--- config.mk ---
export PLATFORM = ihp-sg13g2
export DESIGN_NAME = risk_monitor_mc
export DESIGN_NICKNAME = d
export VERILOG_FILES = /design/src/rtl/risk_monitor_mc_pkg.sv /design/src/rtl/risk_monitor_mc_score_window.sv /design/src/rtl/risk_monitor_mc.sv
export SDC_FILE = /design/constraint.sdc
export NUM_CORES = 1
export LEC_CHECK = 0
export BUFFER_PORTS_ARGS = -buffer_cell sg13g2_buf_1
export CAP_MARGIN = 25
export CORE_MARGIN = 20
export CORE_UTILIZATION = 55
export CTS_BUF_LIST = sg13g2_buf_16
export CTS_CLUSTER_DIAMETER = 100
export DETAILED_ROUTE_END_ITERATION = 16
export PLACE_DENSITY = 0.75
export SLEW_MARGIN = 20
export SYNTH_ARGS = -nofsm -noshare
export SYNTH_HDL_FRONTEND = slang
export SYNTH_SLANG_ARGS = --single-unit
--- constraint.sdc ---
create_clock -name clk -period 2.7 [get_ports clk]
set_input_delay 0.27 -clock clk [delete_from_list [all_inputs] [get_ports clk]]
set_output_delay 0.27 -clock clk [all_outputs]
set_load 0.02 [all_outputs]
--- src/rtl/risk_monitor_mc_pkg.sv ---
// Shared definitions for the multi-channel risk monitor: state encodings,
// configuration address offsets, threshold reset values and a clamp helper.
package risk_monitor_mc_pkg;

    typedef enum logic [1:0] {
        ST_NORMAL = 2'd0,
        ST_WARN   = 2'd1,
        ST_EMER   = 2'd2
    } state_t;

    // Threshold registers sit directly above the weight block in the address map.
    localparam int CFG_WARN_OFS = 0;
    localparam int CFG_EMER_OFS = 1;

    localparam logic [7:0] WARN_TH_RST = 8'd64;
    localparam logic [7:0] EMER_TH_RST = 8'd128;

    function automatic logic [7:0] sat0(input logic [7:0] x, input int unsigned d);
        int diff;
        diff = int'(x) - int'(d);
        return (diff < 0) ? 8'd0 : 8'(diff);
    endfunction

endpackage

--- src/rtl/risk_monitor_mc_score_window.sv ---
// Circular window of recent scores with a running sum; emits the window mean
// one cycle after each new score. The window starts zero-filled.
module risk_monitor_mc_score_window #(
    parameter int WIN_LOG2 = 3
) (
    input  logic       clk,
    input  logic       rst,
    input  logic       in_vld,
    input  logic [7:0] in_score,
    output logic [7:0] avg,
    output logic       avg_vld
);

    localparam int DEPTH = 1 << WIN_LOG2;
    localparam int SUM_W = 8 + WIN_LOG2;

    logic [7:0]          win_reg [DEPTH];
    logic [WIN_LOG2-1:0] wr_ptr_reg;
    logic [SUM_W-1:0]    sum_reg;
    logic [SUM_W-1:0]    sum_next;
    logic [7:0]          avg_reg;
    logic                avg_vld_reg;

    // The slot being overwritten holds the oldest sample.
    assign sum_next = sum_reg + SUM_W'(in_score) - SUM_W'(win_reg[wr_ptr_reg]);

    always_ff @(posedge clk or negedge rst) begin
        if (!rst) begin
            for (int k = 0; k < DEPTH; k++) begin
                win_reg[k] <= '0;
            end
            wr_ptr_reg  <= '0;
            sum_reg     <= '0;
            avg_reg     <= '0;
            avg_vld_reg <= 1'b0;
        end else begin
            avg_vld_reg <= in_vld;
            if (in_vld) begin
                win_reg[wr_ptr_reg] <= in_score;
                wr_ptr_reg          <= wr_ptr_reg + 1'b1;
                sum_reg             <= sum_next;
                avg_reg             <= 8'(sum_next >> WIN_LOG2);
            end
        end
    end

    assign avg     = avg_reg;
    assign avg_vld = avg_vld_reg;

endmodule

--- src/rtl/risk_monitor_mc.sv ---
// Multi-channel driver-risk monitor: weighted feature score, windowed mean,
// NORMAL/WARN/EMER supervision with dwell and hysteresis, sticky maskable irqs.
module risk_monitor_mc
    import risk_monitor_mc_pkg::*;
#(
    parameter int NUM_FEAT    = 4,
    parameter int DW          = 8,
    parameter int WW          = 8,
    parameter int WIN_LOG2    = 3,
    parameter int DWELL       = 4,
    parameter int HYST        = 8,
    parameter int SCORE_SHIFT = 4
) (
    input  logic                   clk,
    input  logic                   rst,
    input  logic                   cfg_we,
    input  logic [3:0]             cfg_addr,
    input  logic [15:0]            cfg_wdata,
    input  logic                   in_valid,
    input  logic [NUM_FEAT*DW-1:0] feat,
    input  logic [1:0]             irq_ack,
    input  logic [1:0]             irq_mask,
    output logic [7:0]             score,
    output logic                   score_vld,
    output logic [7:0]             avg,
    output logic [1:0]             state,
    output logic [1:0]             irq
);

    localparam int PW  = DW + WW;
    localparam int SW  = PW + $clog2(NUM_FEAT);
    localparam int DCW = $clog2(DWELL + 1);

    logic signed [WW-1:0] weight_reg [NUM_FEAT];
    logic [7:0]           warn_th_reg;
    logic [7:0]           emer_th_reg;
    logic                 unused_cfg;

    logic signed [PW-1:0] prod_c   [NUM_FEAT];
    logic signed [PW-1:0] prod_reg [NUM_FEAT];
    logic                 v1_reg;

    logic signed [SW-1:0] sum_c;
    logic [SW-1:0]        mag_c;
    logic [SW-1:0]        shifted_c;
    logic [7:0]           score_c;
    logic [7:0]           score_reg;
    logic                 score_vld_reg;
    logic [7:0]           byp_score_reg;

    logic [7:0]           avg_val;
    logic                 avg_vld;

    state_t               state_reg, state_next;
    logic [DCW-1:0]       dwell_reg, dwell_next;
    logic [1:0]           irq_reg, irq_next;
    logic                 emer_hit;
    logic [7:0]           warn_exit;
    logic [7:0]           emer_exit;
    logic                 warn_evt;
    logic                 emer_evt;

    assign unused_cfg = ^cfg_wdata;

    always_ff @(posedge clk or negedge rst) begin
        if (!rst) begin
            for (int k = 0; k < NUM_FEAT; k++) begin
                weight_reg[k] <= '0;
            end
            warn_th_reg <= WARN_TH_RST;
            emer_th_reg <= EMER_TH_RST;
        end else if (cfg_we) begin
            for (int k = 0; k < NUM_FEAT; k++) begin
                if (cfg_addr == 4'(k)) begin
                    weight_reg[k] <= cfg_wdata[WW-1:0];
                end
            end
            if (cfg_addr == 4'(NUM_FEAT + CFG_WARN_OFS)) begin
                warn_th_reg <= cfg_wdata[7:0];
            end
            if (cfg_addr == 4'(NUM_FEAT + CFG_EMER_OFS)) begin
                emer_th_reg <= cfg_wdata[7:0];
            end
        end
    end

    generate
        for (genvar gi = 0; gi < NUM_FEAT; gi++) begin : g_prod
            assign prod_c[gi] = PW'($signed(feat[gi*DW +: DW])) * PW'(weight_reg[gi]);
        end
    endgenerate

    always_ff @(posedge clk or negedge rst) begin
        if (!rst) begin
            v1_reg <= 1'b0;
            for (int k = 0; k < NUM_FEAT; k++) begin
                prod_reg[k] <= '0;
            end
        end else begin
            v1_reg <= in_valid;
            if (in_valid) begin
                for (int k = 0; k < NUM_FEAT; k++) begin
                    prod_reg[k] <= prod_c[k];
                end
            end
        end
    end

    // Sum is sized with clog2(NUM_FEAT) guard bits, so it cannot overflow.
    always_comb begin
        sum_c = '0;
        for (int k = 0; k < NUM_FEAT; k++) begin
            sum_c = sum_c + SW'(prod_reg[k]);
        end
        mag_c     = sum_c[SW-1] ? -sum_c : sum_c;
        shifted_c = mag_c >> SCORE_SHIFT;
        score_c   = (shifted_c > SW'(255)) ? 8'd255 : shifted_c[7:0];
    end

    always_ff @(posedge clk or negedge rst) begin
        if (!rst) begin
            score_reg     <= '0;
            score_vld_reg <= 1'b0;
            byp_score_reg <= '0;
        end else begin
            score_vld_reg <= v1_reg;
            if (v1_reg) begin
                score_reg <= score_c;
            end
            // Keeps the raw score aligned with its avg for the bypass check.
            if (score_vld_reg) begin
                byp_score_reg <= score_reg;
            end
        end
    end

    risk_monitor_mc_score_window #(
        .WIN_LOG2 (WIN_LOG2)
    ) u_window (
        .clk      (clk),
        .rst      (rst),
        .in_vld   (score_vld_reg),
        .in_score (score_reg),
        .avg      (avg_val),
        .avg_vld  (avg_vld)
    );

    assign emer_hit  = (avg_val >= emer_th_reg) || (byp_score_reg >= emer_th_reg);
    assign warn_exit = sat0(warn_th_reg, HYST);
    assign emer_exit = sat0(emer_th_reg, HYST);

    always_comb begin
        state_next = state_reg;
        dwell_next = dwell_reg;
        warn_evt   = 1'b0;
        emer_evt   = 1'b0;
        if (avg_vld) begin
            if (emer_hit) begin
                state_next = ST_EMER;
            end else begin
                case (state_reg)
                    ST_NORMAL: begin
                        if (avg_val >= warn_th_reg) begin
                            if (dwell_reg >= DCW'(DWELL - 1)) begin
                                state_next = ST_WARN;
                            end else begin
                                dwell_next = dwell_reg + 1'b1;
                            end
                        end else begin
                            dwell_next = '0;
                        end
                    end
                    ST_WARN: begin
                        if (avg_val < warn_exit) begin
                            state_next = ST_NORMAL;
                        end
                    end
                    ST_EMER: begin
                        if (avg_val < emer_exit) begin
                            state_next = (avg_val < warn_exit) ? ST_NORMAL : ST_WARN;
                        end
                    end
                    default: state_next = ST_NORMAL;
                endcase
            end
            if (state_next != ST_NORMAL) begin
                dwell_next = '0;
            end
            warn_evt = (state_reg == ST_NORMAL) && (state_next == ST_WARN);
            emer_evt = (state_reg != ST_EMER) && (state_next == ST_EMER);
        end
        // A new event beats an ack in the same cycle; masked events are dropped.
        irq_next = (irq_reg & ~irq_ack) | ({emer_evt, warn_evt} & ~irq_mask);
    end

    always_ff @(posedge clk or negedge rst) begin
        if (!rst) begin
            state_reg <= ST_NORMAL;
            dwell_reg <= '0;
            irq_reg   <= '0;
        end else begin
            state_reg <= state_next;
            dwell_reg <= dwell_next;
            irq_reg   <= irq_next;
        end
    end

    assign score     = score_reg;
    assign score_vld = score_vld_reg;
    assign avg       = avg_val;
    assign state     = state_reg;
    assign irq       = irq_reg;

endmodule

--- ihp-sg13g2_excerpts/config.mk ---
# Excerpt of ihp-sg13g2/config.mk
# The design's config.mk overrides what is set with ?=.
export DONT_USE_CELLS += \
sg13g2_lgcp_1 \
sg13g2_sighold \
sg13g2_slgcp_1 \
sg13g2_dfrbp_2
export CORE_MARGIN ?= 17.5
export PLACE_DENSITY ?= 0.65
export MIN_ROUTING_LAYER    ?= Metal2
export MAX_ROUTING_LAYER    ?= Metal5
--- ihp-sg13g2_excerpts/tech.lef ---
# Excerpt of ihp-sg13g2/lef/sg13g2_tech.lef
LAYER Metal2
  TYPE ROUTING ;
  DIRECTION VERTICAL ;
  PITCH 0.48 ;
  WIDTH 0.20 ;
END Metal2
LAYER Metal3
  TYPE ROUTING ;
  DIRECTION HORIZONTAL ;
  PITCH 0.42 ;
  WIDTH 0.20 ;
END Metal3
LAYER Metal4
  TYPE ROUTING ;
  DIRECTION VERTICAL ;
  PITCH 0.48 ;
  WIDTH 0.20 ;
END Metal4
LAYER Metal5
  TYPE ROUTING ;
  DIRECTION HORIZONTAL ;
  PITCH 0.42 ;
  WIDTH 0.20 ;
END Metal5
# Excerpt of ihp-sg13g2/lef/sg13g2_stdcell.lef
SITE CoreSite
  CLASS CORE ;
  SIZE 0.48 BY 3.78 ;
END CoreSite
--- ihp-sg13g2_excerpts/setRC.tcl ---
# Excerpt of ihp-sg13g2/setRC.tcl
# kohm/um and pF/um, for estimates until the routed wires are extracted.
set_layer_rc -layer Metal2 -resistance 2.53519E-03 -capacitance 1.69121E-04
set_layer_rc -layer Metal3 -resistance 1.54329E-03 -capacitance 1.82832E-04
set_layer_rc -layer Metal4 -resistance 6.31424E-04 -capacitance 1.66454E-04
set_layer_rc -layer Metal5 -resistance 6.84051E-04 -capacitance 8.57431E-05
set_wire_rc -signal -resistance 2.07259E-03 -capacitance 1.73072E-04
set_wire_rc -clock -resistance 2.48603E-03 -capacitance 1.44812E-04
--- ihp-sg13g2_excerpts/cells.lib ---
/* Parts of the Liberty data used for synthesis and timing (excerpt, values as in the source).
   Cells: for some kinds of gate, the type with the most instances after synthesis (run 1). It also
   covers part of the worst setup path after synthesis (run 1). Delay tables are given for some arcs
   of that path. Where several tables fit an arc's edges, the slowest sets its delay; tables that
   set no delay on this path are left out. Other cells, attributes and tables are omitted. */
/* ihp-sg13g2/lib/sg13g2_stdcell_typ_1p20V_25C.lib */
library (sg13g2_stdcell_typ_1p20V_25C) {
  delay_model : table_lookup;
  capacitive_load_unit (1,pf);
  leakage_power_unit : "1pW";
  time_unit : "1ns";
  voltage_unit : "1V";
  nom_temperature : 25;
  nom_voltage : 1.2;
  operating_conditions (sg13g2_stdcell_typ_1p20V_25C) {
    process : 1;
    temperature : 25;
    voltage : 1.2;
  }
  lu_table_template (TIMING_DELAY_7x7ds1) {
    variable_1 : input_net_transition;
    variable_2 : total_output_net_capacitance;
  }
  cell (sg13g2_nand2_1) {
    area : 7.2576;
    cell_leakage_power : 81.2456;
    pin (Y) {
      direction : "output";
      function : "!(A*B)";
      max_capacitance : 0.3;
    }
    pin (A) {
      direction : "input";
      capacitance : 0.00288593;
    }
    pin (B) {
      direction : "input";
      capacitance : 0.00297812;
    }
  }
  cell (sg13g2_nand4_1) {
    area : 10.8864;
    pin (Y) {
      direction : "output";
      function : "!(A*B*C*D)";
      max_capacitance : 0.3;
      timing () {
        related_pin : "B";
        timing_sense : negative_unate;
        timing_type : combinational;
        cell_fall (TIMING_DELAY_7x7ds1) {
          index_1 ("0.0186, 0.0966, 0.174, 0.3294, 0.6408, 1.263, 2.5074");
          index_2 ("0.001, 0.0234, 0.039, 0.0648, 0.108, 0.18, 0.3");
          values ( \
            "0.0712232, 0.249198, 0.371532, 0.573904, 0.912287, 1.4768, 2.41725", \
            "0.0971045, 0.281225, 0.404159, 0.607289, 0.945852, 1.51009, 2.45048", \
            "0.115536, 0.311595, 0.435433, 0.638403, 0.97753, 1.54208, 2.48256", \
            "0.142168, 0.366828, 0.495835, 0.701153, 1.0408, 1.60588, 2.54714", \
            "0.179651, 0.458491, 0.602686, 0.821321, 1.16821, 1.73442, 2.67545", \
            "0.235331, 0.597597, 0.774187, 1.02576, 1.4034, 1.98936, 2.93715", \
            "0.322433, 0.80121, 1.02814, 1.34115, 1.78887, 2.44142, 3.4374" \
          );
        }
      }
    }
    pin (A) {
      direction : "input";
      capacitance : 0.00287103;
    }
    pin (B) {
      direction : "input";
      capacitance : 0.00301034;
    }
    pin (C) {
      direction : "input";
      capacitance : 0.00302907;
    }
    pin (D) {
      direction : "input";
      capacitance : 0.00299934;
    }
  }
  cell (sg13g2_nor2_1) {
    area : 7.2576;
    cell_leakage_power : 82.9235;
    pin (Y) {
      direction : "output";
      function : "!(A+B)";
      max_capacitance : 0.3;
    }
    pin (A) {
      direction : "input";
      capacitance : 0.00304068;
    }
    pin (B) {
      direction : "input";
      capacitance : 0.00291906;
    }
  }
  cell (sg13g2_o21ai_1) {
    area : 9.072;
    cell_leakage_power : 126.64;
    pin (Y) {
      direction : "output";
      function : "!((A1+A2)*B1)";
      max_capacitance : 0.3;
    }
    pin (A1) {
      direction : "input";
      capacitance : 0.00337155;
    }
    pin (A2) {
      direction : "input";
      capacitance : 0.0033406;
    }
    pin (B1) {
      direction : "input";
      capacitance : 0.00320963;
    }
  }
  cell (sg13g2_xnor2_1) {
    area : 14.5152;
    cell_leakage_power : 194.767;
    pin (Y) {
      direction : "output";
      function : "!(A^B)";
      max_capacitance : 0.3;
      timing () {
        related_pin : "B";
        timing_sense : positive_unate;
        timing_type : combinational;
        when : "A";
        cell_rise (TIMING_DELAY_7x7ds1) {
          index_1 ("0.0186, 0.0966, 0.174, 0.3294, 0.6408, 1.263, 2.5074");
          index_2 ("0.001, 0.0234, 0.039, 0.0648, 0.108, 0.18, 0.3");
          values ( \
            "0.0680719, 0.134896, 0.177704, 0.248856, 0.36832, 0.567506, 0.899342", \
            "0.100331, 0.168662, 0.211868, 0.283028, 0.402285, 0.601294, 0.933372", \
            "0.121679, 0.190904, 0.234317, 0.305513, 0.424818, 0.623668, 0.955764", \
            "0.151833, 0.223555, 0.266759, 0.337825, 0.457747, 0.656362, 0.988317", \
            "0.193827, 0.272249, 0.315637, 0.386263, 0.505466, 0.704191, 1.03646", \
            "0.248798, 0.339586, 0.384086, 0.45566, 0.573466, 0.77121, 1.1025", \
            "0.320612, 0.432492, 0.480335, 0.552726, 0.672576, 0.87284, 1.20327" \
          );
        }
      }
    }
    pin (A) {
      direction : "input";
      capacitance : 0.00562179;
    }
    pin (B) {
      direction : "input";
      capacitance : 0.00508831;
    }
  }
}
# Cells and area after synthesis (run 1), for the excerpt's cell types
# synth_cell_usage
cell_type	n	area_um2
nand2_1	437	3171.6
xnor2_1	423	6139.9
o21ai_1	351	3184.3
nor2_1	320	2322.4
nand4_1	42	457.2
other types (35)	2036	30558.4
all cells	3609	45833.8

# Cell delays on the worst setup path before layout (run 1)
# Ideal clock, no wire load.
# synth_path_start
kind	input -> register
input_arrival_ns	0.2700
# synth_arcs
cell_type	arc	edge_in_out	input_slew_ns	fanout	output_load_pF	cell_delay_ns	out_arrival_ns
buf_4	A->X	rise->rise	0.0000	6	0.0258	0.0811	0.3511
and2_1	B->X	rise->rise	0.0420	1	0.0027	0.0853	0.4364
buf_2	A->X	rise->rise	0.0257	4	0.0127	0.0775	0.5138
a22oi_1	B2->Y	rise->fall	0.0380	2	0.0101	0.0808	0.5947
xnor2_1	B->Y	fall->fall	0.0870	2	0.0057	0.1196	0.7143
or3_1	A->X	fall->fall	0.0561	1	0.0026	0.1512	0.8655
buf_2	A->X	fall->fall	0.0334	3	0.0085	0.0781	0.9436
and2_1	B->X	fall->fall	0.0271	1	0.0056	0.0770	1.0206
xnor2_1	A->Y	fall->rise	0.0298	4	0.0170	0.1530	1.1736
nand2_2	A->Y	rise->fall	0.1717	3	0.0084	0.0834	1.2570
a221oi_1	A1->Y	fall->rise	0.0624	2	0.0087	0.1921	1.4491
nor3_2	A->Y	rise->fall	0.1784	3	0.0114	0.0957	1.5448
a21o_1	A2->X	fall->fall	0.0628	1	0.0036	0.1256	1.6704
buf_4	A->X	fall->fall	0.0295	5	0.0176	0.0792	1.7496
a221oi_1	B2->Y	fall->rise	0.0288	2	0.0056	0.1525	1.9021
nand4_1	B->Y	rise->fall	0.1400	1	0.0036	0.1291	2.0312
buf_4	A->X	fall->fall	0.0906	5	0.0144	0.1064	2.1376
and2_1	B->X	fall->fall	0.0285	2	0.0061	0.0788	2.2164
o21ai_1	B1->Y	fall->rise	0.0333	1	0.0030	0.0379	2.2543
a21oi_1	A1->Y	rise->fall	0.0836	1	0.0028	0.0721	2.3265
a221oi_1	C1->Y	fall->rise	0.0521	1	0.0051	0.1040	2.4305
xnor2_1	B->Y	rise->rise	0.1338	1	0.0029	0.1165	2.5470
mux2_1	A1->X	rise->rise	0.0736	1	0.0014	0.0986	2.6455
# synth_capture
arrival_time_ns	2.6455
required_ns	2.5817
path_slack_ns	-0.0639

==> impl_metrics.ini, run 1 <==
[cts]
cts_tree = done
clk_latency_ns = 0.25
cts_sinks = 216
clkTransAtPathRegs_ns = 0.03
ctsHoldBuffers = 0
numCtsBuffers = 33
clk_path_buf_depth = 3
cts_root_buf = buf_16
htreeDepth = 2

[synth]
synth_cells = 3609
ys_types = 40
syn_avg_cell_area_um2 = 12.70
syn_area_um2 = 45840
ys_seq_area_share_pct = 23.09
synth.net_count = 3669
synth_seq_cells = 216
synthFlopType = dfrbpq_1
yosysWarnings = 1

[outcome]
status = finished with violations
violations = setup timing

[placed_design]
dpl_cell_area_um2 = 48910
hpwl_um = 72010
portBuffers = 72
gp_congestion = 0.4797

[route]
drt-initial-drc-count = 1373
viasPerCell = 5.993
dr_wl_metal3_um = 40010
antenna_left = 0
dr.pass1.iters = 5
drcViolationCount = 0
wl_metal2_um = 48960
wirelength_um = 93290
wl_per_cell_um = 21.65
metal4_length_um = 4282
num_vias = 25830

[timing]
setup_ws_ns = -0.1426
min_period_over_period_pct = 105.3
finalSetupViolCount = 17
tightestPinTransition_ns = 0.7761
hold_viol = 0
relSlewSlack_pct = 69.05
final_max_slew_viol_count = 0
post-route-min-period_ns = 2.843
fanout_violations = 0
finClkSkew_ns = 0.006313
clock.fmax_mhz = 351.8
rsz0062_at_grt = yes

[cells_and_area]
final_cell_area_um2 = 52230
drive_gt1_share_pct = 7.169
antennaDiodeCount = 0
syn_to_final_growth_pct = 13.94
nets = 4368

[floorplanning]
tapCellCount = 0
fp.coreArea_um2 = 81780
die_h_um = 328.7
ioPinCount = 81
floorplan.initialDensity_pct = 56.05
die-area_um2 = 108000
die_w_um = 328.7
rows = 75

[worst_setup_path]
r2r_slack_ns = -0.14
crit_fanout = 7
cp-end-kind = flop
crit_path_frequent_cell = buf_1
cp_slowest_cell = dfrbpq_2
cp-start-kind = flop
reg2reg_depth = 21
cp.arrival_ns = 2.97
slowest_delay_ns = 0.24
worstPathRequired_ns = 2.83
path_cells = buf_8 -> nand2_1 -> o21ai_1 -> buf_1 -> buf_1 -> buf_1 -> xor2_1 -> nor3_1 -> buf_2 -> nand2_2 -> a221oi_1 -> nor3_2 -> a21o_1 -> a221oi_1 -> nand4_1 -> buf_2 -> nor2_2 -> o21ai_1 -> or2_1 -> xor2_1 -> a21oi_1
crit_type = flop to flop

[hold_path]
whs_path_depth = 2
min_path_type = input port to flop

[global_routing]
antenna_found_initial = 0
overflow = 0
grt_pass1_vias = 24510
grt_max_degree = 9
grt_pass1_wl_um = 148300
gr-usage-all-layers_pct = 10.90

[flow_run]
cap_violations = 0
## cell usage after synthesis (8+ instances only)
library cell / count / share of area [%]
a21oi_1: 249 / 4.9
buf_8: 37 / 1.9
a22oi_1: 89 / 2.1
xnor2_1: 423 / 13
buf_4: 45 / 1.4
nor4_1: 8 / 0.19
nor2_1: 320 / 5.1
nand2_2: 10 / 0.24
xor2_1: 130 / 4.1
buf_1: 242 / 3.8
nand3_1: 73 / 1.4
nand2_1: 437 / 6.9
or3_1: 16 / 0.44
nand2b_1: 97 / 1.9
nor2b_1: 70 / 1.4
o21ai_1: 351 / 6.9
a221oi_1: 42 / 1.3
dfrbpq_1: 216 / 23
nor3_1: 70 / 1.4
and2_1: 86 / 1.7
mux2_1: 159 / 6.3
nand4_1: 42 / 1.0
and3_1: 12 / 0.33
mux4_1: 12 / 1.0
or2_1: 62 / 1.2
a21oi_2: 9 / 0.29
buf_2: 65 / 1.3
nand3b_1: 19 / 0.53
inv_1: 125 / 1.5
a21o_1: 65 / 1.8
## layer usage
| layer | vias to the layer above | part of all wire, % | GRT usage, % |
|---|---|---|---|
| Metal3 | 754 | 43 | 17.22 |
| Metal4 | 8 | 4.6 | 0.1421 |
| Metal5 | - | 0.043 | 0 |
| Metal1 | 13570 | - | - |
| Metal2 | 11500 | 52 | 27.25 |
## per-stage QoR
stage	hold slack [ns]	instances	utilization [%]	setup TNS (ns)	worst slack [ns]
floorplan	0.1911	3609	-	-0.01139	-0.01139
global placement	0.2494	4108	59.80	-2.275	-0.1634
detailed placement	0.2496	4109	59.81	-3.371	-0.2694
CTS	0.1316	4246	62.84	-0.4418	-0.04749
global route	0.1395	4310	63.86	-7.368	-0.3399
finish	0.1653	4310	63.86	-1.931	-0.1426
## cells in the final DEF (no fill, tap or decap), types with 84 or more instances in the layout
| master | Yosys | layout |
|---|---|---|
| buf_1 | 242 | 916 |
| nand2b_1 | 97 | 97 |
| nand2_1 | 437 | 416 |
| buf_2 | 65 | 97 |
| xnor2_1 | 423 | 423 |
| nor2_1 | 320 | 315 |
| xor2_1 | 130 | 130 |
| and2_1 | 86 | 84 |
| o21ai_1 | 351 | 351 |
| inv_1 | 125 | 123 |
| dfrbpq_1 | 216 | 187 |
| mux2_1 | 159 | 159 |
| a21oi_1 | 249 | 224 |
| a22oi_1 | 89 | 89 |
## cell families after synthesis
family	share of synthesized area (%)
flops	23.09
simple gates	24.55
mux	7.292
compound gates	17.40
buf+inv	10.16
xor+xnor	17.51
## final timing paths
| kind | to | startpoint |
|---|---|---|
| worst min-delay path | irq[0]$_DFF_PN0_ | irq_ack[0] |
| max in group asynchronous | weight_reg[2]$_DFFE_PN0P_ | rst |
| worst max-delay path | prod_reg[29]$_DFFE_PN0P_ | weight_reg[12]$_DFFE_PN0P_ |
| min in group asynchronous | prod_reg[41]$_DFFE_PN0P_ | rst |
| worst max register to register | prod_reg[29]$_DFFE_PN0P_ | weight_reg[12]$_DFFE_PN0P_ |
| worst min register to register | score_vld$_DFF_PN0_ | v1_reg$_DFF_PN0_ |
## area by class of cell
| type | count | area [um^2] |
|---|---|---|
| clock buffers | 33 | 1497 |
| clock inverters | 4 | 30.84 |
| fillers | 4318 | 29560 |
| inverters | 127 | 700.4 |
| multi-input cells | 2875 | 30920 |
| flip-flops and latches | 216 | 10630 |
| repair buffers | 1055 | 8441 |
## critical path, delay by kind of cell (launching register included)
kind	cells	cell delay, ns
AOI/OAI and AO/OA	6	0.88
xor gates and xnor gates	2	0.18
and+or+nand+nor	7	0.76
DFF	1	0.24
buffers and inverters	6	0.63
## repair_timing
item                                    in CTS  in global routing
endpoints found under the setup margin      22                 39
resized for setup                           51                 94
pin swaps                                   89                116
setup buffers                              100                 72
endpoints found under the hold margin        0                  0
cloned                                       0                  0
Power of run 1 is not shown: default switching activity piles up to over one toggle a cycle in this logic, so the estimate is an artifact.
==> inputs of run 2 (changes only) <==
--- a/config.mk
+++ b/config.mk
@@ -8,12 +8,13 @@
 export BUFFER_PORTS_ARGS = -buffer_cell sg13g2_buf_1
 export CAP_MARGIN = 25
 export CORE_MARGIN = 20
-export CORE_UTILIZATION = 55
+export CORE_UTILIZATION = 59
 export CTS_BUF_LIST = sg13g2_buf_16
 export CTS_CLUSTER_DIAMETER = 100
 export DETAILED_ROUTE_END_ITERATION = 16
-export PLACE_DENSITY = 0.75
+export PLACE_DENSITY = 0.8
 export SLEW_MARGIN = 20
 export SYNTH_ARGS = -nofsm -noshare
 export SYNTH_HDL_FRONTEND = slang
 export SYNTH_SLANG_ARGS = --single-unit
+export TNS_END_PERCENT = 100
==> impl_metrics.ini, run 2 (synthesis gave the netlist of run 1 again) <==
[worst_setup_path]
timing.rr.end = u_window.avg[7]$_DFFE_PN0P_
reg2reg_depth = 21
r2r_slack_ns = -0.35
crit_type = flop to flop
cp.arrival_ns = 3.18
cp_slowest_cell = dfrbpq_2
worstSetupStartpoint = u_window.wr_ptr_reg[0]$_DFFE_PN0P_
cp-start-kind = flop
worstPathRequired_ns = 2.83
slowest_delay_ns = 0.22
cp.depth = 21
cp_top_family = compound AO/OA/AOI/OAI gates
cp-end-kind = flop
endpoint = u_window.avg[7]$_DFFE_PN0P_
crit_fanout = 3
r2r_start = u_window.wr_ptr_reg[0]$_DFFE_PN0P_
worst-path-buf-inv = 3
path_cells = mux2_1 -> mux2_1 -> a221oi_1 -> xnor2_1 -> a21oi_2 -> buf_2 -> nor3_2 -> o21ai_1 -> buf_2 -> and2_1 -> or3_1 -> and3_2 -> nor2_2 -> o21ai_1 -> nand2b_1 -> a22oi_1 -> a221oi_1 -> buf_2 -> nor4_1 -> o21ai_1 -> xnor2_1

[route]
viasPerCell = 6.070
wirelength_um = 95190
drcViolationCount = 0
drt-initial-drc-count = 1540
wl_per_cell_um = 22.33
dr.pass1.iters = 5
num_vias = 25880
antenna_left = 0

[timing]
finalSetupViolCount = 19
setup_ws_ns = -0.3515
relSlewSlack_pct = 71.87
tns_ns = -3.574
holdWs_ns = 0.1633
fanout_violations = 0
clock.fmax_mhz = 327.7
finClkSkew_ns = 0.005631
tightestPinTransition_ns = 0.7053
post-route-min-period_ns = 3.052
rsz0062_at_grt = yes
hold_viol = 0
min_period_over_period_pct = 113.0
final_max_slew_viol_count = 0

[global_routing]
gr-usage-all-layers_pct = 11.59
grt_pass1_wl_um = 148500
overflow = 0
antenna_found_initial = 0
grt_pass1_vias = 24040
grt_max_degree = 9

[floorplanning]
fp.coreArea_um2 = 76820
ioPinCount = 81
die_w_um = 318.7
floorplan.initialDensity_pct = 59.67
die_h_um = 318.7
die-area_um2 = 101600
tapCellCount = 0
rows = 73

[cts]
clk_path_buf_depth = 3
cts_sinks = 216
clkTransAtPathRegs_ns = 0.02
numCtsBuffers = 33
clk_latency_ns = 0.25
htreeDepth = 2
cts_root_buf = buf_16
ctsHoldBuffers = 0
cts_tree = done

[placed_design]
hpwl_um = 72910
gp_congestion = 0.4864
portBuffers = 72

[cells_and_area]
drive_gt1_share_pct = 7.528
final_common_cell = buf_1
syn_to_final_growth_pct = 13.24
nets = 4323
final_cell_mix = buf_1 (867), xnor2_1 (423), nand2_1 (418), o21ai_1 (351), nor2_1 (312)
antennaDiodeCount = 0

[flow_run]
cap_violations = 0

[hold_path]
min_path_type = input port to flop

[outcome]
status = finished with violations
violations = setup timing
-- run 2: changes by cell type in the layout (fill, tap and decap cells not counted), sizes merged --
| cell | previous run | this run |
|---|---|---|
| buf | 1088 | 1043 |
| inv | 131 | 130 |
-- run 2: layout make-up --
| cell class | count | area [um^2] |
|---|---|---|
| clock buffer | 33 | 1497 |
| clock inverter | 3 | 29.03 |
| sequential | 216 | 10640 |
| timing repair buffer | 1010 | 8094 |
| fill | 3883 | 24920 |
| multi-input combinational | 2875 | 30950 |
| inverter | 127 | 700.4 |
-- run 2: per-stage QoR --
step / setup WS [ns] / util, % / instance area, um^2 / std cells
floorplan: -0.01139 / - / 45860 / 3609
global placement: -0.2055 / 63.50 / 48780 / 4106
detailed placement: -0.2777 / 63.50 / 48780 / 4106
CTS: -0.1606 / 66.26 / 50900 / 4206
global route: -0.5205 / 67.57 / 51900 / 4264
finish: -0.3515 / 67.57 / 51900 / 4264
-- run 2: repair_timing --
| action | in CTS | in global routing |
|---|---|---|
| endpoints found under the setup margin | 21 | 35 |
| pin swaps | 68 | 156 |
| cloned | 0 | 0 |
| gates resized for setup | 37 | 131 |
| setup buffers | 64 | 67 |
-- run 2: how the worst min path moves through the flow --
stage | start | to | slack [ns] | cells past startpoint
finish | irq_ack[0] | irq[0]$_DFF_PN0_ | 0.16 | 2
global route | irq_ack[0] | irq[0]$_DFF_PN0_ | 0.12 | 2
CTS | irq_ack[0] | irq[0]$_DFF_PN0_ | 0.10 | 2
detailed placement | v1_reg$_DFF_PN0_ | score_vld$_DFF_PN0_ | 0.26 | 0
global placement | v1_reg$_DFF_PN0_ | score_vld$_DFF_PN0_ | 0.25 | 0
floorplan | v1_reg$_DFF_PN0_ | score_vld$_DFF_PN0_ | 0.19 | 0
-- run 2: per-layer routing --
metal   global-route usage, %  up-vias  wire length [um]
Metal4                 0.4900       15              6250
Metal3                  17.28      984             38960
Metal2                  29.96    11440             49930
Metal5                      0        -                51
Metal1                      -    13450                 -
Power of run 2 is left out for the same reason.
==> inputs of run 3 (changes only) <==
==> constraint.sdc (replaced) <==
create_clock -name clk -period 2.8 [get_ports clk]
set_input_delay 0.28 -clock clk [delete_from_list [all_inputs] [get_ports clk]]
set_output_delay 0.28 -clock clk [all_outputs]
set_load 0.02 [all_outputs]
==> impl_metrics.ini, run 3 (synthesis gave the netlist of run 1 again) <==
[worst_setup_path]
cp-end-kind = flop
worst-path-buf-inv = 3
crit_fanout = 4
path_cells = o21ai_1 -> nand3_1 -> a21o_1 -> nand3_1 -> buf_4 -> buf_1 -> nand4_1 -> a22oi_1 -> a21o_1 -> nand3_1 -> a21o_2 -> a21oi_2 -> o21ai_1 -> buf_2 -> and3_2 -> a21oi_2 -> a21o_1 -> o21ai_1 -> a221oi_1 -> xnor2_1 -> a22oi_1
slowest_delay_ns = 0.20
cp_top_family = compound AO/OA/AOI/OAI gates
cp.arrival_ns = 3.05
cp-start-kind = flop
cp_slowest_cell = dfrbpq_2
crit_type = flop to flop
worstPathRequired_ns = 2.92

[timing]
tightestPinTransition_ns = 0.7065
final_max_slew_viol_count = 0
fanout_violations = 0
finalSetupViolCount = 14
setup_ws_ns = -0.1355
tns_ns = -0.8092
min_period_over_period_pct = 104.8
clock.fmax_mhz = 340.7
post-route-min-period_ns = 2.935
rsz0062_at_grt = yes
hold_viol = 0
finClkSkew_ns = 0.008589
relSlewSlack_pct = 71.82

[cells_and_area]
drive_gt1_share_pct = 6.248
final_cell_area_um2 = 50120
nets = 4125
antennaDiodeCount = 0
final_common_cell = buf_1
final_cell_mix = buf_1 (701), nand2_1 (428), xnor2_1 (423), o21ai_1 (351), nor2_1 (314)
syn_to_final_growth_pct = 9.354
num-fill-cells = 4006
fin_util_pct = 65.25

[outcome]
violations = setup timing
status = finished with violations

[cts]
ctsHoldBuffers = 0
numCtsBuffers = 33
htreeDepth = 2
clk_path_buf_depth = 3
clkTransAtPathRegs_ns = 0.03
clk_latency_ns = 0.26
cts_root_buf = buf_16
cts_sinks = 216
cts_tree = done

[placed_design]
portBuffers = 72
hpwl_um = 69700
dpl_cell_area_um2 = 47360
gp_congestion = 0.4888

[floorplanning]
die_w_um = 318.7
ioPinCount = 81
fp.coreArea_um2 = 76820
tapCellCount = 0
die-area_um2 = 101600
rows = 73
floorplan.initialDensity_pct = 59.67
die_h_um = 318.7

[route]
highest_layer = Metal5
dr.pass1.iters = 6
wl_per_cell_um = 22.47
drt-initial-drc-count = 1584
viasPerCell = 6.171
dr_wl_metal3_um = 38460
antenna_left = 0
drcViolationCount = 0
wirelength_um = 91350
metal4_length_um = 4632
num_vias = 25080
wl_metal2_um = 48230

[global_routing]
grt_pass1_vias = 23460
gr-usage-all-layers_pct = 11.21
grt_max_degree = 9
grt_pass1_wl_um = 143500
overflow = 0
antenna_found_initial = 0

[flow_run]
cap_violations = 0

[hold_path]
min_path_type = input port to flop
[run 3: timing repair]
item | 4_1_cts | 5_1_grt
setup buffers | 35 | 76
pin swaps | 21 | 128
resized for setup | 16 | 98
endpoints found under the setup margin | 15 | 34
[run 3: through the flow]
stage	worst slack (ns)	std cells	hold slack, ns
2_1_floorplan	0.02614	3609	0.1911
3_5_place_dp	-0.2282	3924	0.2534
4_1_cts	-0.01826	3994	0.1341
5_1_grt	-0.3203	4065	0.1463
3_3_place_gp	-0.1472	3924	0.2525
6_report	-0.1355	4065	0.1711
[run 3: layer usage]
layer | vias up | track usage (%)
Metal1 | 13030 | -
Metal2 | 11230 | 28.49
Metal3 | 818 | 17.29
Metal4 | 3 | 0.2178
Metal5 | - | 0
[run 3: final timing paths]
path / cells past startpoint / startpoint / end / slack [ns]
worst max-delay path: 21 / prod_reg[33]$_DFFE_PN0P_ / score[6]$_DFFE_PN0P_ / -0.14
worst max register to register: 21 / prod_reg[33]$_DFFE_PN0P_ / score[6]$_DFFE_PN0P_ / -0.14
min in group asynchronous: 1 / rst / prod_reg[46]$_DFFE_PN0P_ / 0.49
worst min-delay path: 2 / irq_ack[0] / irq[0]$_DFF_PN0_ / 0.17
worst min register to register: 0 / v1_reg$_DFF_PN0_ / score_vld$_DFF_PN0_ / 0.27
max in group asynchronous: 4 / rst / prod_reg[34]$_DFFE_PN0P_ / 1.53
[run 3: cell type report]
class	instances	area, um^2	area share, %
multi-input cells	2875	30810	61.47
repair buffers	812	6434	12.84
clock buffers	34	1542	3.077
clock inverters	1	10.89	0.02172
inverters	127	696.7	1.390
flip-flops and latches	216	10630	21.21
Power of run 3 is left out for the same reason.
